`config.mk`:
```
export PLATFORM = asap7
export DESIGN_NAME = sram_arb_2p
export DESIGN_NICKNAME = d
export VERILOG_FILES = /design/src/rtl/sram_arb_2p.sv
export SDC_FILE = /design/constraint.sdc
export NUM_CORES = 1
export LEC_CHECK = 0
export ABC_AREA = 1
export BUFFER_PORTS_ARGS = -buffer_cell BUFx2_ASAP7_75t_R
export CAP_MARGIN = 20
export CORE_MARGIN = 2.5
export CORE_UTILIZATION = 45
export CORNER = TC
export DETAILED_ROUTE_END_ITERATION = 10
export PLACE_DENSITY = 0.78
export SYNTH_ARGS = -nofsm -noshare
export SYNTH_HDL_FRONTEND = slang
export SYNTH_SLANG_ARGS = --single-unit
export TNS_END_PERCENT = 100
```
`constraint.sdc`:
```
# times in ps, capacitances in fF
create_clock -name clk -period 300 [get_ports clk]
set_input_delay 15 -clock clk [delete_from_list [all_inputs] [get_ports clk]]
set_output_delay 15 -clock clk [all_outputs]
set_load 3 [all_outputs]
```
`src/rtl/sram_arb_2p.sv`:
```
// Two-requester round-robin arbiter/controller for a 16x8 synchronous SRAM.
// Writes commit at the grant edge; reads return one cycle later with an rvalid pulse.
module sram_arb_2p #(
  parameter int ADDR_W = 4,
  parameter int DATA_W = 8
) (
  input  logic              clk,
  input  logic              rst,
  input  logic              req0,
  input  logic              req1,
  input  logic              wr0,
  input  logic              wr1,
  input  logic [ADDR_W-1:0] addr0,
  input  logic [ADDR_W-1:0] addr1,
  input  logic [DATA_W-1:0] wdata0,
  input  logic [DATA_W-1:0] wdata1,
  output logic              gnt0,
  output logic              gnt1,
  output logic              rvalid0,
  output logic              rvalid1,
  output logic [DATA_W-1:0] rdata0,
  output logic [DATA_W-1:0] rdata1,
  output logic [ADDR_W-1:0] sram_addr,
  output logic [DATA_W-1:0] sram_din,
  output logic              sram_we,
  input  logic [DATA_W-1:0] sram_dout
);

  typedef enum logic [0:0] {
    ST_IDLE    = 1'b0,
    ST_RD_WAIT = 1'b1
  } state_t;

  state_t r_state;
  logic   r_prio;
  logic   r_rd_port;
  logic   w_idle;
  logic   w_gnt0;
  logic   w_gnt1;
  logic   w_rd_grant;

  // Grants are combinational and suppressed while reset is asserted.
  always_comb begin
    w_idle     = (r_state == ST_IDLE) && !rst;
    w_gnt0     = w_idle && req0 && (!req1 || (r_prio == 1'b0));
    w_gnt1     = w_idle && req1 && (!req0 || (r_prio == 1'b1));
    w_rd_grant = (w_gnt0 && !wr0) || (w_gnt1 && !wr1);
    gnt0       = w_gnt0;
    gnt1       = w_gnt1;
  end

  // SRAM pins follow the granted port; idle value is a harmless read of address 0.
  always_comb begin
    sram_addr = {ADDR_W{1'b0}};
    sram_din  = {DATA_W{1'b0}};
    sram_we   = 1'b1;
    if (w_gnt0) begin
      sram_addr = addr0;
      sram_din  = wdata0;
      sram_we   = ~wr0;
    end else if (w_gnt1) begin
      sram_addr = addr1;
      sram_din  = wdata1;
      sram_we   = ~wr1;
    end else begin
      sram_addr = {ADDR_W{1'b0}};
      sram_din  = {DATA_W{1'b0}};
      sram_we   = 1'b1;
    end
  end

  // Control FSM, round-robin priority and registered read-return path.
  always_ff @(posedge clk or posedge rst) begin
    if (rst) begin
      r_state   <= ST_IDLE;
      r_prio    <= 1'b0;
      r_rd_port <= 1'b0;
      rvalid0   <= 1'b0;
      rvalid1   <= 1'b0;
      rdata0    <= {DATA_W{1'b0}};
      rdata1    <= {DATA_W{1'b0}};
    end else begin
      rvalid0 <= 1'b0;
      rvalid1 <= 1'b0;
      case (r_state)
        ST_IDLE: begin
          if (w_gnt0 || w_gnt1) begin
            r_prio <= w_gnt0 ? 1'b1 : 1'b0;
          end
          if (w_rd_grant) begin
            r_state   <= ST_RD_WAIT;
            r_rd_port <= w_gnt1;
          end
        end
        ST_RD_WAIT: begin
          r_state <= ST_IDLE;
          if (r_rd_port == 1'b0) begin
            rvalid0 <= 1'b1;
            rdata0  <= sram_dout;
          end else begin
            rvalid1 <= 1'b1;
            rdata1  <= sram_dout;
          end
        end
        default: begin
          r_state <= ST_IDLE;
        end
      endcase
    end
  end

endmodule
```
==> impl_metrics.json, run 1 <==
{
  "outcome": "finished clean",
  "ant_nets": 0,
  "skew_ps": 4.431,
  "grt_usage_pct": 4.526,
  "port_buffers": 70,
  "synth-seq-cells": 21,
  "synth.avg_cell_area_um2": 0.1312,
  "diodes": 0,
  "period_needed_ps": 285.8,
  "drt-total-wl_um": 495,
  "overflow": 0,
  "crit_type": "reg -> out",
  "drtPass1Iterations": 2,
  "yosysWarnings": 1,
  "drive_gt1_share_pct": 43.25,
  "grt_max_degree": 22,
  "worst-path-max-fanout": 13,
  "clockRootBuffer": "BUFx2",
  "dp_hpwl_um": 416.1,
  "grt_pass1_wl_um": 733,
  "period_share_pct": 95.28,
  "post_drt_wl_per_cell_um": 1.672,
  "path_clk_slew_ps": 35,
  "cts_tree": "done",
  "setup-violations-final": 0,
  "dieHeight_um": 11.37,
  "place_congestion": 0.5001,
  "timing.critical_path.cells": "INVx5 -> NOR3x2 -> NAND2x2 -> OAI22x1 -> BUFx2",
  "drc": 0,
  "finalHoldViolations": 0,
  "power_leakage_nw": 18.67,
  "htree_levels": 1,
  "power_w": 0.0003800,
  "drv_cap": 0,
  "grt_pass1_vias": 1395,
  "area_growth_pct": 47.88,
  "worstSetupEndpointType": "output port",
  "synth_cell_type_count": 20,
  "power-per-cell-area_nw_per_um2": 14090,
  "netlist_area_um2": 18.24,
  "viasPerCell": 5.095,
  "cpPeakStageDelay_ps": 86,
  "layout_commonest_cell": "BUFx2",
  "clock_latency_ps": 47,
  "clk_path_buf_depth": 2,
  "rsz0062_at_grt": "no",
  "fp.coreArea_um2": 37.53,
  "hp-class": "in -> reg",
  "cts_made_buffers": 3,
  "synth_cells": 139,
  "cts_sinks": 21,
  "slew_viol_final": 0,
  "die_w_um": 11.37,
  "critical_path.slowest_cell": "DFFASRHQNx1",
  "tns_ps": 0,
  "tightest_slew_ps": 79.33,
  "max_freq_mhz": 3499,
  "die-area_um2": 129.2,
  "ctsResizeCount": 0,
  "start_kind": "flop",
  "layout_common_cells": "BUFx2, INVx1, DFFASRHQNx1, TIEHIx1, NOR2x1",
  "drt-initial-drc-count": 41,
  "cp.required_ps": 285,
  "arrival_ps": 271,
  "nets": 291,
  "via_count": 1508,
  "start_util_pct": 48.60,
  "relSlewSlack_pct": 75.21,
  "ys_seq_area_share_pct": 43.65,
  "vdd_drop_max_v": 0.004475,
  "ios": 71,
  "placementRows": 22
}
## what timing repair did
action / CTS / global route
setup buffers: 0 / 4
setup endpoints to repair: 0 / 13
endpoints found under the hold margin: 17 / 8
hold buffers: 13 / 5
## critical path, delay by kind of cell (launching register included)
kind	cells	cell delay, ps
DFF	1	86
buffers and inverters	2	50
and+or+nand+nor	2	61
AOI/OAI and AO/OA	1	24
## layout make-up
class	count	area, um^2
fill	228	10.56
tap	44	1.283
multi-input combinational	61	7.028
clock buffer	4	0.4228
inverter	52	2.391
timing repair buffer	93	6.969
tie	21	0.9185
sequential	21	7.961
## layer usage
metal / wire length [um] / vias to the layer above / global-route usage, %
M2: 156 / 753 / 8.213
M5: 54 / 0 / 2.302
M3: 227 / 96 / 9.262
M4: 56 / 47 / 2.317
M7: 0 / - / 0
M6: 0 / 0 / 0
M1: - / 612 / -
## power breakdown
part | total [W] | switching, W | internal, W
Sequential | 0.000148 | 0.0000264 | 0.000121
Combinational | 0.000184 | 0.0000969 | 0.0000869
Clock | 0.0000486 | 0.0000243 | 0.0000243
Total | 0.000380 | 0.000148 | 0.000232
## Yosys cell counts
cell type	count	area share, %
TIEHIx1	1	0.24
NOR3x2	1	1.6
INVx1	50	12
NOR2x2	3	2.4
NAND3x1	3	2.6
AOI21x1	2	1.3
AO21x2	2	1.1
BUFx12f	2	2.9
INVx5	2	1.1
AND2x2	1	0.48
NOR2x1	16	7.7
OAI21x1	1	0.64
NAND2x2	2	1.6
DFFASRHQNx1	21	44
AND2x6	1	0.96
BUFx6f	2	1.6
NAND2x1	1	0.48
NOR3x1	1	0.88
AO21x1	15	7.2
OAI22x1	12	9.6
## cells by family (layout without fill, tap and decap cells)
| kind of cell | count (synthesis) | count (layout) | share of synthesized area [%] |
|---|---|---|---|
| buffers and inverters | 56 | 149 | 17.59 |
| AOI/OAI and AO/OA | 32 | 32 | 19.82 |
| and+or+nand+nor | 29 | 29 | 18.71 |
| DFF | 21 | 21 | 43.65 |
| other | 1 | 21 | 0.2398 |
## registers in the layout, indices dropped and copies added, names as in the netlist
| signal | count |
|---|---|
| r_rd_port | 1 |
| r_prio | 1 |
| rvalid0 | 1 |
| r_state | 1 |
| rdata1 | 8 |
| rdata0 | 8 |
| rvalid1 | 1 |
## worst paths after layout
kind | depth (start not counted) | end | from | slack, ps
hold / removal | 4 | r_rd_port | wr1 | 3
setup reg to reg | 6 | r_rd_port | r_state | 92
hold reg to reg | 1 | r_rd_port | r_rd_port | 71
min in group asynchronous | 3 | rvalid1 | rst | 5
max in group asynchronous | 3 | r_prio | rst | 265
setup / recovery | 5 | sram_din[4] | r_state | 14
## through the flow
stage	util, %	setup slack [ps]	hold slack [ps]	instance area [um^2]	cells
after global routing	71.87	3.218	1.326	26.97	296
after floorplan	-	91.40	20.87	19.11	159
final	71.87	14.17	2.550	26.97	296
after CTS	69.66	0.1068	0.03510	26.14	287
after global placement	66.01	60.15	40.84	24.77	270
after detailed placement	66.01	58.44	41.34	24.77	270
(Power assumes the default switching activity.)
==> run 2, diff against run 1 <==
ABC_AREA = default   (was 1)
PLACE_DENSITY = 0.81   (was 0.78)
==> impl_metrics.json, run 2 <==
{
  "synth_cells": 111,
  "vdd_drop_max_v": 0.01341,
  "critical_path.slowest_cell": "DFFASRHQNx1",
  "clk_path_buf_depth": 2,
  "fp.coreArea_um2": 33.07,
  "top_regs": "rdata0 x8, rdata1 x8",
  "area_growth_pct": 52.87,
  "crit_cells": 4,
  "yosysTopAreaCellShare_pct": 50.56,
  "multiInputGateArea_um2": 5.861,
  "setup-violations-final": 0,
  "grt_busiest_layer": "M3",
  "diodes": 0,
  "cp-startpoint": "r_state",
  "seq_area_um2": 7.961,
  "finalHoldViolations": 0,
  "via_count": 1485,
  "synth_area_leaders": "DFFASRHQNx1, OA21x2, INVx1",
  "cts_made_buffers": 3,
  "hold_ws_ps": 1.812,
  "synth-seq-cells": 21,
  "slew_viol_final": 0,
  "layoutNonFillerInstCount": 259,
  "ant_nets": 0,
  "outcome": "finished clean",
  "start_util_pct": 47.62,
  "placedCellCount": 239,
  "drc": 0,
  "placementRows": 21,
  "place_congestion": 0.5110,
  "period_share_pct": 92.07,
  "yosysWarnings": 1,
  "overflow": 0,
  "drt-initial-drc-count": 27,
  "power-per-cell-area_nw_per_um2": 16050,
  "cpPeakStageDelay_ps": 69,
  "ios": 71,
  "grt_pass1_vias": 1432,
  "yosysTopAreaCell": "DFFASRHQNx1",
  "layout_common_cells": "BUFx2, INVx1, DFFASRHQNx1, TIEHIx1, OA21x2",
  "crit_type": "reg -> out",
  "r2r_cells": 4,
  "power_leakage_nw": 17.15,
  "ys.flop_type": "DFFASRHQNx1",
  "worst-path-max-fanout": 16,
  "dp_hpwl_um": 425.8,
  "power_w": 0.0003863,
  "grt_usage_pct": 5.067,
  "dr_wl_m4_um": 81,
  "synth_cell_type_count": 19,
  "port_buffers": 70,
  "tightest_slew_ps": 81.61,
  "grt_pass1_wl_um": 755,
  "clockRootBuffer": "BUFx2",
  "gr-usage-m4_pct": 4.153,
  "ctsResizeCount": 0,
  "max_freq_mhz": 3621,
  "rsz0062_at_grt": "no",
  "synth.avg_cell_area_um2": 0.1419,
  "tns_ps": 0,
  "async_flop_share_pct": 100.0,
  "cts_hold_buf": 12,
  "clock_latency_ps": 47,
  "netlist_area_um2": 15.75,
  "drtPass1Iterations": 3,
  "m2_usage_pct": 7.873,
  "post-synth-top-count-cell": "INVx1",
  "wl_m2_um": 137,
  "cts_setup_buffers": 0,
  "relSlewSlack_pct": 74.50,
  "drt-total-wl_um": 520,
  "die_w_um": 10.92,
  "arrival_ps": 261,
  "m3_usage_pct": 8.639,
  "nets": 256,
  "skew_ps": 3.387,
  "worstReg2RegEnd": "rdata0[5]",
  "period_needed_ps": 276.2,
  "path_clk_slew_ps": 37,
  "drv_cap": 0,
  "wl_m3_um": 232,
  "grt_max_degree": 25,
  "dieHeight_um": 10.92,
  "crit_family": "compound AO/OA/AOI/OAI gates",
  "ys_top_cells_by_count": "INVx1, DFFASRHQNx1, OA21x2, AO21x1, OR3x1",
  "timing.critical_path.cells": "AND3x1 -> OA21x2 -> AO32x2 -> BUFx2",
  "viasPerCell": 5.734,
  "htree_levels": 1,
  "r2r-start": "r_state",
  "cts_sinks": 21,
  "ys_seq_area_share_pct": 50.56,
  "post_drt_wl_per_cell_um": 2.008,
  "worstSetupEndpointType": "output port",
  "hp-class": "in -> async",
  "cts_tree": "done",
  "start_kind": "flop",
  "cp.required_ps": 285,
  "layout_commonest_cell": "BUFx2",
  "drive_gt1_share_pct": 55.76,
  "rrSetupSlack_ps": 71,
  "crit_buf_inv": 1,
  "die-area_um2": 119.1,
  "nFillCells": 171
}
[run 2: cell count changes in the layout (fill, tap and decap cells not counted), sizes merged, moves of 3 or more]
cell   previous run  this run
INV              52        25
NOR2             19         1
OA21              0        17
AO32              0        13
OAI22            12         0
AO21             17         9
OR3               0         8
BUF              97        93
NAND3             3         0
[run 2: stage by stage]
stage	instance area, um^2	util (%)	setup WS, ps
after CTS	23.78	71.91	26.08
after detailed placement	22.48	67.99	77.72
final	24.07	72.80	23.80
after global placement	22.48	67.99	81.52
after global routing	24.07	72.80	14.61
after floorplan	16.62	-	91.67
[run 2: power breakdown]
part	leakage [nW]	switching [W]	internal, W
Combinational	12.8	0.000102	0.0000932
Sequential	3.81	0.0000132	0.000128
Clock	0.512	0.0000257	0.0000243
[run 2: area by class of cell]
| cell class | instances | area share, % |
|---|---|---|
| tap | 42 | 5.088 |
| multi-input combinational | 57 | 24.35 |
| tie | 21 | 3.816 |
| clock buffer | 4 | 1.757 |
| inverter | 25 | 4.785 |
| sequential | 21 | 33.07 |
| timing repair buffer | 89 | 27.14 |
[run 2: routing by layer]
metal | part of all wire, % | vias up
M3 | 45 | 124
M6 | 0 | 0
M1 | - | 571
M5 | 13 | 0
M2 | 26 | 742
M4 | 16 | 48
M7 | 0 | -
[run 2: worst register-to-register path, delay by kind of cell, from the launching register on]
| family | cells | stage delay (ps) |
|---|---|---|
| flops | 1 | 69 |
| simple gates | 1 | 47 |
| compound gates | 1 | 35 |
| buf+inv | 2 | 63 |
[run 2: worst max path at each step]
stage	endpoint	slack [ps]
after floorplan	r_rd_port	92
after global placement	sram_din[1]	82
after detailed placement	rdata0[1]	78
after CTS	sram_din[1]	26
after global routing	sram_din[2]	15
final	sram_din[2]	24
[run 2: kinds of logic (layout without fill, tap and decap cells)]
family,count (synthesis),in the layout,synth area share [%]
simple gates,16,16,9.074
other cells,1,21,0.2778
flops,21,21,50.56
compound gates,41,41,28.15
buf+inv,32,118,11.94
==> run 3, diff against run 2 <==
CELL_PAD_IN_SITES_DETAIL_PLACEMENT = 0   (was default)
CELL_PAD_IN_SITES_GLOBAL_PLACEMENT = 1   (was default)
CORE_UTILIZATION = 36   (was 45)
PLACE_DENSITY = default   (was 0.81)
PLACE_DENSITY_LB_ADDON = 0.1   (was default)
==> impl_metrics.json, run 3 (synthesis gave the netlist of run 2 again) <==
{
  "outcome": "finished clean",
  "start_kind": "flop",
  "cts_hold_buf": 12,
  "slew_viol_final": 0,
  "min_to": "r_state",
  "grt_pass1_wl_um": 750,
  "place_congestion": 0.4803,
  "grt_max_degree": 25,
  "critical_path.slowest_cell": "DFFASRHQNx1",
  "worst-path-max-fanout": 16,
  "fp.coreArea_um2": 40.58,
  "start_util_pct": 38.81,
  "viasPerCell": 5.605,
  "dr_wl_m4_um": 59,
  "nets": 256,
  "skew_ps": 3.940,
  "ios": 71,
  "hp-class": "in -> reg",
  "cp.required_ps": 285,
  "ctsResizeCount": 0,
  "p_comb_share_pct": 52.0,
  "cpPeakStageDelay_ps": 68,
  "grt_pass1_vias": 1443,
  "drv_cap": 0,
  "clock_latency_ps": 46,
  "wl_m3_um": 223,
  "max_freq_mhz": 3666,
  "overflow": 0,
  "area_growth_pct": 52.78,
  "relSlewSlack_pct": 75.06,
  "vdd_drop_max_v": 0.005474,
  "intPower_w": 0.0002348,
  "dp_hpwl_um": 427.4,
  "cts_made_buffers": 3,
  "via_count": 1474,
  "clockRootBuffer": "BUFx2",
  "drt-total-wl_um": 503,
  "die-area_um2": 134.9,
  "p_seq_share_pct": 38.0,
  "cts_sinks": 21,
  "layout_common_cells": "BUFx2, INVx1, DFFASRHQNx1, TIEHIx1, OA21x2",
  "r2r-start": "r_state",
  "top_regs": "rdata0 x8, rdata1 x8",
  "nFillCells": 264,
  "power-per-cell-area_nw_per_um2": 15490,
  "placementRows": 23,
  "rsz0062_at_grt": "no",
  "drtPass1Iterations": 2,
  "grt_usage_pct": 4.432,
  "rrSetupSlack_ps": 70,
  "htree_levels": 1,
  "power_switching_share_pct": 36.97,
  "ant_nets": 0,
  "wl_m2_um": 136,
  "drt-initial-drc-count": 55,
  "period_share_pct": 90.92,
  "crit_type": "reg -> out",
  "power_w": 0.0003726,
  "layout_commonest_cell": "BUFx2",
  "r2r_cells": 4,
  "clk_path_buf_depth": 2,
  "drc": 0,
  "port_buffers": 70,
  "arrival_ps": 258,
  "die_w_um": 11.61,
  "tightest_slew_ps": 79.82,
  "setup-violations-final": 0,
  "cts_setup_buffers": 0,
  "diodes": 0,
  "clock_power_share_pct": 10.0,
  "cts_tree": "done",
  "timing.critical_path.cells": "AND3x1 -> OA21x2 -> AO32x2 -> BUFx2",
  "hp-start": "wr1",
  "finalHoldViolations": 0,
  "dieHeight_um": 11.61,
  "power_leakage_nw": 16.91,
  "post_drt_wl_per_cell_um": 1.913,
  "netSwitchingPower_w": 0.0001377,
  "whs_path_depth": 3,
  "drive_gt1_share_pct": 55.76,
  "worstReg2RegEnd": "rdata0[0]",
  "path_clk_slew_ps": 33,
  "tns_ps": 0,
  "period_needed_ps": 272.8,
  "worstSetupEndpointType": "output port"
}
[run 3: cell types whose count changed in the layout (fill, tap and decap cells not counted)]
cell and delta:
BUFx10 -1, BUFx2 +1
[run 3: how the worst max path moves through the flow]
stage | from | endpoint | slack [ps] | depth (start not counted)
after global placement | r_state | rdata0[4] | 76 | 4
final | r_state | sram_din[5] | 27 | 4
after CTS | r_state | sram_din[0] | 27 | 4
after floorplan | r_prio | r_rd_port | 92 | 5
after global routing | r_state | sram_din[0] | 17 | 4
after detailed placement | r_state | rdata0[0] | 74 | 4
[run 3: per-layer routing]
| layer | track usage, % | part of all wire [%] |
|---|---|---|
| M2 | 7.071 | 27 |
| M3 | 8.270 | 44 |
| M4 | 2.881 | 12 |
| M5 | 3.839 | 17 |
| M6 | 0 | 0 |
| M7 | 0 | 0 |
[run 3: cell type report]
class                      count  area (um^2)  area share, %
inverter                      25        1.152          4.788
timing repair buffer          89        6.532          27.15
multi-input combinational     57        5.861          24.36
tie                           21       0.9185          3.818
tap                           46        1.341          5.576
sequential                    21        7.961          33.09
clock buffer                   4       0.2916          1.212
[run 3: metrics by stage]
stage	setup slack (ps)	cell area, um^2	util, %	instances	hold slack, ps
2_1_floorplan	91.67	16.62	-	131	5.740
3_3_place_gp	75.94	22.60	55.70	243	29.50
5_1_grt	16.61	24.06	59.29	263	0.9432
4_1_cts	26.67	23.77	58.57	259	1.329
6_report	27.23	24.06	59.29	263	3.398
3_5_place_dp	73.54	22.60	55.70	243	29.55
[run 3: critical path: cells and delay by family (launching register included)]
| family | cells | cell delay, ps |
|---|---|---|
| AO/OA/AOI/OAI | 2 | 84 |
| flip-flops | 1 | 68 |
| AND/OR/NAND/NOR | 1 | 32 |
| buffers and inverters | 1 | 24 |
[run 3: power groups by stage]
stage / clock network (W) / registers, W / logic, W
3_5_place_dp: 0 / 0.000145 / 0.000192
3_3_place_gp: 0 / 0.000144 / 0.000191
4_1_cts: 0.0000384 / 0.000142 / 0.000197
6_report: 0.0000373 / 0.000142 / 0.000194
5_1_grt: 0.0000413 / 0.000143 / 0.000205
2_1_floorplan: 0 / 0.000140 / 0.000135
